$ cat src/rtl/countdown_pkg.sv
// Shared types and the round-robin pick helper for the countdown arbiter.
package countdown_pkg;

    typedef enum logic [1:0] {IDLE, LOAD, COUNT, DONE} state_t;

    localparam int RMAX = 4;
    localparam int IW   = 2;

    typedef struct packed {
        logic          found;
        logic [IW-1:0] idx;
    } pick_t;

    // First set request at or above ptr, wrapping modulo nreq. Walking the
    // offsets downward lets the smallest offset win without an early exit.
    function automatic pick_t rr_pick(input logic [RMAX-1:0] req,
                                      input logic [IW-1:0]   ptr,
                                      input int              nreq);
        pick_t p;
        int    j;
        p = '0;
        for (int k = RMAX - 1; k >= 0; k--) begin
            if (k < nreq) begin
                j = int'(ptr) + k;
                if (j >= nreq) j = j - nreq;
                if (req[j[IW-1:0]]) begin
                    p.found = 1'b1;
                    p.idx   = j[IW-1:0];
                end
            end
        end
        return p;
    endfunction

endpackage

$ cat src/rtl/countdown_arbiter_down_counter.sv
// Loadable down-counter that saturates at zero; load wins over en.
module down_counter #(
    parameter int N = 6
) (
    input  logic         clk,
    input  logic         r,
    input  logic         load,
    input  logic         en,
    input  logic [N-1:0] d,
    output logic [N-1:0] q,
    output logic         zero
);

    always_ff @(posedge clk) begin
        if (r)
            q <= '0;
        else if (load)
            q <= d;
        else if (en && (q != '0))
            q <= q - 1'b1;
    end

    assign zero = (q == '0);

endmodule

$ cat src/rtl/countdown_arbiter.sv
// Round-robin sharing of one down-counter among R requesters.
//
//   state | meaning
//   IDLE  | waiting for any req; picks owner from ptr upward
//   LOAD  | counter loads the value latched at grant
//   COUNT | decrementing (held by pause) until the counter reads zero
//   DONE  | done pulse to owner, rotate ptr, release grant
module countdown_arbiter
    import countdown_pkg::*;
#(
    parameter int N = 6,
    parameter int R = 2
) (
    input  logic           clk,
    input  logic           r,
    input  logic [R-1:0]   req,
    input  logic [R*N-1:0] val,
    input  logic           pause,
    input  logic           abort,
    output logic [R-1:0]   grant,
    output logic           busy,
    output logic [N-1:0]   out,
    output logic [R-1:0]   done
);

    state_t         state;
    logic [IW-1:0]  ptr;
    logic [IW-1:0]  idx;
    logic [IW-1:0]  idx_next;
    logic [N-1:0]   lval;
    logic [RMAX-1:0] req_pad;
    pick_t          pk;
    logic           cnt_load;
    logic           cnt_en;
    logic [N-1:0]   cnt_d;
    logic           cnt_zero;

    always_comb begin
        req_pad        = '0;
        req_pad[R-1:0] = req;
        pk             = rr_pick(req_pad, ptr, R);
        idx_next       = (idx == IW'(R - 1)) ? '0 : idx + 1'b1;
    end

    // Abort reuses the load path with a zero operand so out reads 0 in IDLE.
    always_comb begin
        cnt_load = 1'b0;
        cnt_en   = 1'b0;
        cnt_d    = lval;
        case (state)
            LOAD: begin
                cnt_load = 1'b1;
                if (abort) cnt_d = '0;
            end
            COUNT: begin
                if (abort) begin
                    cnt_load = 1'b1;
                    cnt_d    = '0;
                end else begin
                    cnt_en = !pause;
                end
            end
            default: ;
        endcase
    end

    down_counter #(.N(N)) u_cnt (
        .clk  (clk),
        .r    (r),
        .load (cnt_load),
        .en   (cnt_en),
        .d    (cnt_d),
        .q    (out),
        .zero (cnt_zero)
    );

    always_ff @(posedge clk) begin
        if (r) begin
            state <= IDLE;
            ptr   <= '0;
            idx   <= '0;
            lval  <= '0;
            grant <= '0;
            busy  <= 1'b0;
            done  <= '0;
        end else begin
            case (state)
                IDLE: begin
                    done <= '0;
                    if (pk.found) begin
                        idx   <= pk.idx;
                        lval  <= val[int'(pk.idx)*N +: N];
                        grant <= R'(1) << pk.idx;
                        busy  <= 1'b1;
                        state <= LOAD;
                    end
                end
                LOAD: begin
                    if (abort) begin
                        grant <= '0;
                        busy  <= 1'b0;
                        ptr   <= idx_next;
                        state <= IDLE;
                    end else begin
                        state <= COUNT;
                    end
                end
                COUNT: begin
                    if (abort) begin
                        grant <= '0;
                        busy  <= 1'b0;
                        ptr   <= idx_next;
                        state <= IDLE;
                    end else if (cnt_zero) begin
                        done  <= grant;
                        state <= DONE;
                    end
                end
                DONE: begin
                    done  <= '0;
                    grant <= '0;
                    busy  <= 1'b0;
                    ptr   <= idx_next;
                    state <= IDLE;
                end
                default: state <= IDLE;
            endcase
        end
    end

endmodule
$ cat config.mk
export PLATFORM = ihp-sg13g2
export DESIGN_NAME = countdown_arbiter
export DESIGN_NICKNAME = d
export VERILOG_FILES = /design/src/rtl/countdown_pkg.sv /design/src/rtl/countdown_arbiter_down_counter.sv /design/src/rtl/countdown_arbiter.sv
export SDC_FILE = /design/constraint.sdc
export NUM_CORES = 1
export LEC_CHECK = 0
export ABC_AREA = 1
export BUFFER_PORTS_ARGS = -buffer_cell sg13g2_buf_2
export CORE_MARGIN = 20
export CORE_UTILIZATION = 50
export CTS_CLUSTER_DIAMETER = 60
export DETAILED_ROUTE_END_ITERATION = 6
export PLACE_DENSITY = 0.86
export SYNTH_ARGS = -nofsm -noshare
export SYNTH_HDL_FRONTEND = slang
export SYNTH_HIERARCHICAL = 1
export SYNTH_SLANG_ARGS = --single-unit
$ cat constraint.sdc
create_clock -name clk -period 0.95 [get_ports clk]
set_input_delay 0.1425 -clock clk [delete_from_list [all_inputs] [get_ports clk]]
set_output_delay 0.1425 -clock clk [all_outputs]
set_load 0.05 [all_outputs]
==> results.md, run 1 <==
* RSZ-0062 raised after global routing: true
* CP max FO at 8
* Global-route wire length before repair at 7750 um
* Leak at 92.7 nW
* Final wirelength at 4630 um
* Cts bufs inserted at 5
* CTS Sinks at 22
* FMAX at 966 MHz
* Initial antenna violation count at 0
* Via count at 1330
* Final worst-path cycle share at 109%
* Syn Std Cell Area at 2410 um2
* Warnings from Yosys at 4
* Clock tree root buffer cell: buf_2
* Hpwl dp at 3550 um
* Maxcap violations at 0
* #FFs+latches synth at 22
* Core area at 4440 um2
* Global Route Usage Sum at 5.69%
* Vias in the first global route at 1392
* Max-fanout violation count at 0
* Via/cell ratio at 4.94
* Status: finished, violations left
* Setup crit start kind: flip-flop
* Tightest Pin Transition at 0.160 ns
* Hold Path Class: in2reg
* H-tree depth at 2
* Crit path required time at 1.05 ns
* Power per cell area at 765 nW/um2
* Most common cell after layout, fill and taps aside: buf_2
* DP Area at 2990 um2
* # rows at 17
* Setup violators final at 8
* Share of cells above drive strength 1 at 34.9%
* WL Metal2 at 2590 um
* FILL cells at 228
* # Taps at 0
* Post-layout nets at 286
* Sequential share of the synthesized area at 44.6%
* Most frequent cells in the layout: 38 x buf_2, 29 x nand2_1, 25 x buf_1
* Final slew viol count at 0
* Post-DR wirelength/cell at 17.2 um
* P&R area growth vs syn at 34.3%
* Final Hold Viols at 0
* CTS tree: done
* WL Metal3 at 1920 um
* Die area at 12000 um2
* Die height at 109 um
* Initial DRC Count at 67
* Slew margin rel. at 93.6%
* Post-synthesis cell type count at 21
* Antenna-violating nets left at 0
* Clock Skew at 0.0110 ns
* Setup CP Type: reg2reg
* Clock slew seen by the registers of the worst setup and hold paths at 0.07 ns
* Yosys top cell by area: dfrbpq_1
* Die W at 109 um
* Final setup TNS at -0.468 ns
* Number of port buffers at 28
* Syn avg cell area at 13.2 um2
* Crit path DAT at 1.13 ns
* Peak supply drop at 15.0 mV
* Maximum root-to-sink buffer count at 2
* Design area at 3240 um2
* Minimum clock period at 1.04 ns
* Mapped Cells at 183
* Final core occ at 73.0%
* Final WS setup at -0.0853 ns
* Drt drc at 0
* Top post-synthesis cells by area: dfrbpq_1 45%, nand2_1 11%, nor2_1 6.6%, nor2b_1 6.0%, a21oi_1 5.3%
* Yosys top cell area share at 44.6%
* DR WL Metal4 at 121 um
* Routability Congestion at 0.540
* Failing checks: setup timing
* Crit. End Element: flip-flop
* Starting Density at 54.4%
* GRT Residual Overflow at 0
* Later-pin clock latency in the skew report at 0.21 ns
* Io pins at 29
* 1st-pass router iterations at 4
* ANT cells at 0
* Largest net degree at the start of global routing at 9
-- critical path: stages (launching register included) --
cell	delay, ns
dfrbpq_2	0.21
buf_8	0.08
nor3_2	0.10
nand4_1	0.15
nand2_2	0.08
nand2_2	0.14
nor2_1	0.12
nor2_2	0.04
-- per-stage QoR --
| step | cells | setup slack [ns] | power, mW | hold WS (ns) |
|---|---|---|---|---|
| global route | 269 | -0.136 | 2.60 | 0.0938 |
| detailed placement | 253 | -0.0826 | 2.07 | 0.299 |
| finish | 269 | -0.0853 | 2.48 | 0.106 |
| CTS | 266 | -0.0470 | 2.43 | 0.0908 |
| global placement | 253 | -0.0921 | 2.06 | 0.288 |
| floorplan | 203 | -0.103 | 1.88 | 0.259 |
-- layout make-up --
type	count	area (um2)	area share (%)
multi-input combinational	134	1220	37.7
timing repair buffer	61	568	17.5
tie	22	160	4.92
sequential	22	1090	33.7
clock buffer	6	52.6	1.62
inverter	22	138	4.25
clock inverter	2	10.9	0.336
-- path summary, 6_finish.rpt --
check / startpoint / to / slack, ns / cells after the start
min reg2reg: ptr[1]$_SDFFE_PP0P_ / ptr[1]$_SDFFE_PP0P_ / 0.30 / 2
max reg2reg: u_cnt/q[0]$_SDFFE_PP0P_ / u_cnt/q[1]$_SDFFE_PP0P_ / -0.09 / 7
min: r / done[0]$_SDFFE_PP0P_ / 0.11 / 2
max: u_cnt/q[0]$_SDFFE_PP0P_ / u_cnt/q[1]$_SDFFE_PP0P_ / -0.09 / 7
-- power breakdown --
group          total [mW]  switching [mW]  internal [mW]
Clock               0.329           0.205          0.123
Combinational       0.723           0.422          0.301
Sequential           1.43          0.0418           1.39
Total                2.48           0.669           1.81
-- registers in the layout (all words and copies together), names as in the netlist --
| register | cells |
|---|---|
| busy | 1 |
| state | 2 |
| ptr | 2 |
| grant | 2 |
| u_cnt/q | 6 |
| idx | 1 |
| lval | 6 |
| done | 2 |
-- cell usage after synthesis --
library cell / count
a21oi_1: 14
and2_1: 1
buf_1: 1
buf_4: 1
buf_8: 1
dfrbpq_1: 22
inv_1: 16
inv_2: 6
nand2_1: 38
nand2_2: 7
nand2b_1: 2
nand3_1: 9
nand4_1: 2
nor2_1: 22
nor2_2: 5
nor2b_1: 16
nor2b_2: 2
nor3_1: 5
nor3_2: 1
o21ai_1: 10
tiehi: 2
-- per-layer routing --
layer | global-route usage, % | part of all wire (%) | vias to the layer above
Metal1 | - | - | 739
Metal2 | 14.6 | 56 | 562
Metal3 | 8.90 | 41 | 29
Metal4 | 0 | 2.6 | 0
Metal5 | 0 | 0 | -
-- cells by family after synthesis --
kind of cell | Yosys count | share of synthesized area (%)
flip-flops | 22 | 44.6
buffers and inverters | 25 | 7.29
AND/OR/NAND/NOR | 110 | 38.5
AO/OA/AOI/OAI | 24 | 9.02
other | 2 | 0.601
-- timing repair --
action | CTS | global route
pin swaps | 3 | 10
endpoints found under the setup margin | 8 | 12
hold endpoints to repair | 0 | 0
resized for setup | 13 | 18
hold buffers | 0 | 0
setup buffers | 5 | 4
Note: power is estimated with default switching activity, not from simulation.
==> inputs of run 2 (changes only) <==
--- a/config.mk
+++ b/config.mk
@@ -7,8 +7,9 @@
 export LEC_CHECK = 0
 export ABC_AREA = 1
 export BUFFER_PORTS_ARGS = -buffer_cell sg13g2_buf_2
-export CORE_MARGIN = 20
+export CORE_MARGIN = 25
 export CORE_UTILIZATION = 50
+export CTS_BUF_LIST = sg13g2_buf_4 sg13g2_buf_8
 export CTS_CLUSTER_DIAMETER = 60
 export DETAILED_ROUTE_END_ITERATION = 6
 export PLACE_DENSITY = 0.86
==> run 2 against run 1 <==
Critical endpoint is now u_cnt/q[3]$_SDFFE_PP0P_. Register-to-register slack improved by 0.04 ns. The flow still finishes with violations (setup timing). Clock skew is 0.0072 ns lower. First-iteration DRC count fell by 12%. Fmax rose by 4.4%. Die area up 19%. Largest cell class unchanged. Wire length grew 1.3%. Largest power group unchanged. Critical path type unchanged.
==> results.md, run 2 (same netlist as run 1, synthesis figures left out) <==
* Setup CP Type: reg2reg
* Slew margin rel. at 93.8% (+0.19 points)
* Number of instances in the placed design at 253 (unchanged)
* Sw Share at 25.5% (-1.5 points)
* Status: finished, violations left
* Minimum clock period at 0.992 ns (-0.0437 ns)
* FMAX at 1010 MHz (+4.4%)
* Global Route Usage Sum at 4.81% (-0.88 points)
* Die height at 119 um (+9.1%)
* Post-route non-filler standard cell count at 267 (-0.74%)
* Failing checks: setup timing
* Post-DR wirelength/cell at 17.6 um (+2.1%)
* Clock tree root buffer cell: buf_4
* Final Hold Viols at 0 (unchanged)
* Routability Congestion at 0.501 (-7.2%)
* Die area at 14300 um2 (+19%)
* Crit path DAT at 1.06 ns (-0.07 ns)
* P&R area growth vs syn at 34.0%
* Via count at 1286 (-3.3%)
* CP max FO at 6 (-2)
* Sequential power share at 56.8% (-0.8 points)
* Cell-internal power at 1.89 mW (+4.1%)
* FILL cells at 220 (-3.5%)
* Clock slew seen by the registers of the worst setup and hold paths at 0.04 ns (-0.03 ns)
* Number of port buffers at 28 (unchanged)
* Antenna-violating nets left at 0 (unchanged)
* Biggest regs: lval (6), u_cnt/q (6)
* Initial antenna violation count at 0 (unchanged)
* Maxcap violations at 0 (unchanged)
* Final worst-path cycle share at 104% (-4.6 points)
* Peak supply drop at 12.2 mV (-19%)
* Leak at 92.4 nW (-0.34%)
* Final slew viol count at 0 (unchanged)
* Switching pwr at 0.645 mW (-3.6%)
* Vias in the first global route at 1304 (-6.3%)
* GRT Residual Overflow at 0 (unchanged)
* Hpwl dp at 3620 um (+1.9%)
* Crit. End Element: flip-flop
* Starting Density at 54.8% (+0.38 points)
* Via/cell ratio at 4.82 (-2.6%)
* Tightest Pin Transition at 0.155 ns (-0.00468 ns)
* Clock group share of total power at 15.4% (+2.2 points)
* Core area at 4410 um2 (-0.69%)
* # Taps at 0 (unchanged)
* Cts bufs inserted at 5 (unchanged)
* Post-layout nets at 285 (-0.35%)
* Setup violators final at 8 (unchanged)
* Maximum root-to-sink buffer count at 2 (unchanged)
* ANT cells at 0 (unchanged)
* Io pins at 29 (unchanged)
* Crit path required time at 1.02 ns (-0.03 ns)
* Combinational share of power at 27.7% (-1.4 points)
* Drt drc at 0 (unchanged)
* Total power at 2.53 mW (+2.0%)
* RSZ-0062 raised after global routing: true
* CTS Sinks at 22 (unchanged)
* Share of cells above drive strength 1 at 34.5% (-0.49 points)
* Largest net degree at the start of global routing at 9 (unchanged)
* 1st-pass router iterations at 4 (unchanged)
* Most frequent cells in the layout: 36 x nand2_1, 35 x buf_2, 22 x tiehi, 22 x buf_1
* Initial DRC Count at 59 (-12%)
* Most common cell after layout, fill and taps aside: nand2_1
* Max-fanout violation count at 0 (unchanged)
* Setup crit start kind: flip-flop
* Die W at 119 um (+9.1%)
* Global-route wire length before repair at 7550 um (-2.6%)
* H-tree depth at 2 (unchanged)
* Later-pin clock latency in the skew report at 0.19 ns (-0.02 ns)
* CTS tree: done
* Clock Skew at 0.00381 ns (-0.00719 ns)
* Hold Path Class: in2reg
* # rows at 17 (unchanged)
* Hold-fix buffers at CTS at 0 (unchanged)
* Largest stage delay, worst path at 0.20 ns (about the same)
* CP max stage cell: dfrbpq_2
* Final WS setup at -0.0416 ns (+0.0437 ns)
* Worst path cell trace: buf_8 -> nor3_2 -> nand4_1 -> nand2_2 -> nand2_2 -> buf_1 -> nand2_1 -> nand2_1 -> nor2_1
* Final wirelength at 4690 um (+1.3%)
* Power per cell area at 782 nW/um2 (+2.3%)
## run 2: layer usage
| metal | vias up | routed length [um] | GRT usage (%) |
|---|---|---|---|
| Metal5 | - | 0 | 0 |
| Metal3 | 17 | 1970 | 7.52 |
| Metal1 | 742 | - | - |
| Metal4 | 0 | 91 | 0 |
| Metal2 | 527 | 2630 | 12.3 |
## run 2: final timing paths
path	start	end	slack, ns	cells past startpoint
min	r	done[0]$_SDFFE_PP0P_	0.12	2
max reg2reg	u_cnt/q[1]$_SDFFE_PP0P_	u_cnt/q[3]$_SDFFE_PP0P_	-0.04	9
max	u_cnt/q[1]$_SDFFE_PP0P_	u_cnt/q[3]$_SDFFE_PP0P_	-0.04	9
min reg2reg	busy$_SDFFE_PP0P_	busy$_SDFFE_PP0P_	0.31	2
## run 2: cell type report
class / instances / area (um2) / share of cell area [%]
timing repair buffer: 60 / 539 / 16.7
inverter: 22 / 136 / 4.21
multi-input combinational: 134 / 1230 / 37.9
clock buffer: 5 / 72.6 / 2.24
sequential: 22 / 1090 / 33.7
tie: 22 / 160 / 4.94
clock inverter: 2 / 10.9 / 0.337
## run 2: critical path, delay by kind of cell, from the launching register on
family,cells,cell delay [ns]
DFF,1,0.20
and+or+nand+nor,7,0.51
buffers and inverters,2,0.17
## run 2: through the flow
| step | area, um2 | setup slack, ns | TNS, ns | hold slack, ns | util, % |
|---|---|---|---|---|---|
| after floorplan | 2580 | -0.103 | -0.206 | 0.259 | - |
| after global placement | 2980 | -0.0993 | -0.393 | 0.286 | 67.6 |
| after detailed placement | 2980 | -0.113 | -0.364 | 0.296 | 67.6 |
| after CTS | 3170 | -0.0672 | -0.307 | 0.105 | 71.9 |
| after global routing | 3240 | -0.136 | -0.847 | 0.111 | 73.3 |
| final | 3240 | -0.0416 | -0.173 | 0.117 | 73.3 |
## run 2: what timing repair did
action                     in CTS  in global routing
pin swaps                       5                  6
setup endpoints to repair       7                 16
resized for setup               8                 20
setup buffers                   7                  1
## run 2: power by group through the flow
stage	Combinational, mW	Clock [mW]	Sequential, mW
after floorplan	0.342	0	1.54
after global placement	0.614	0	1.44
after detailed placement	0.622	0	1.44
after CTS	0.670	0.407	1.43
after global routing	0.776	0.437	1.45
final	0.702	0.391	1.44
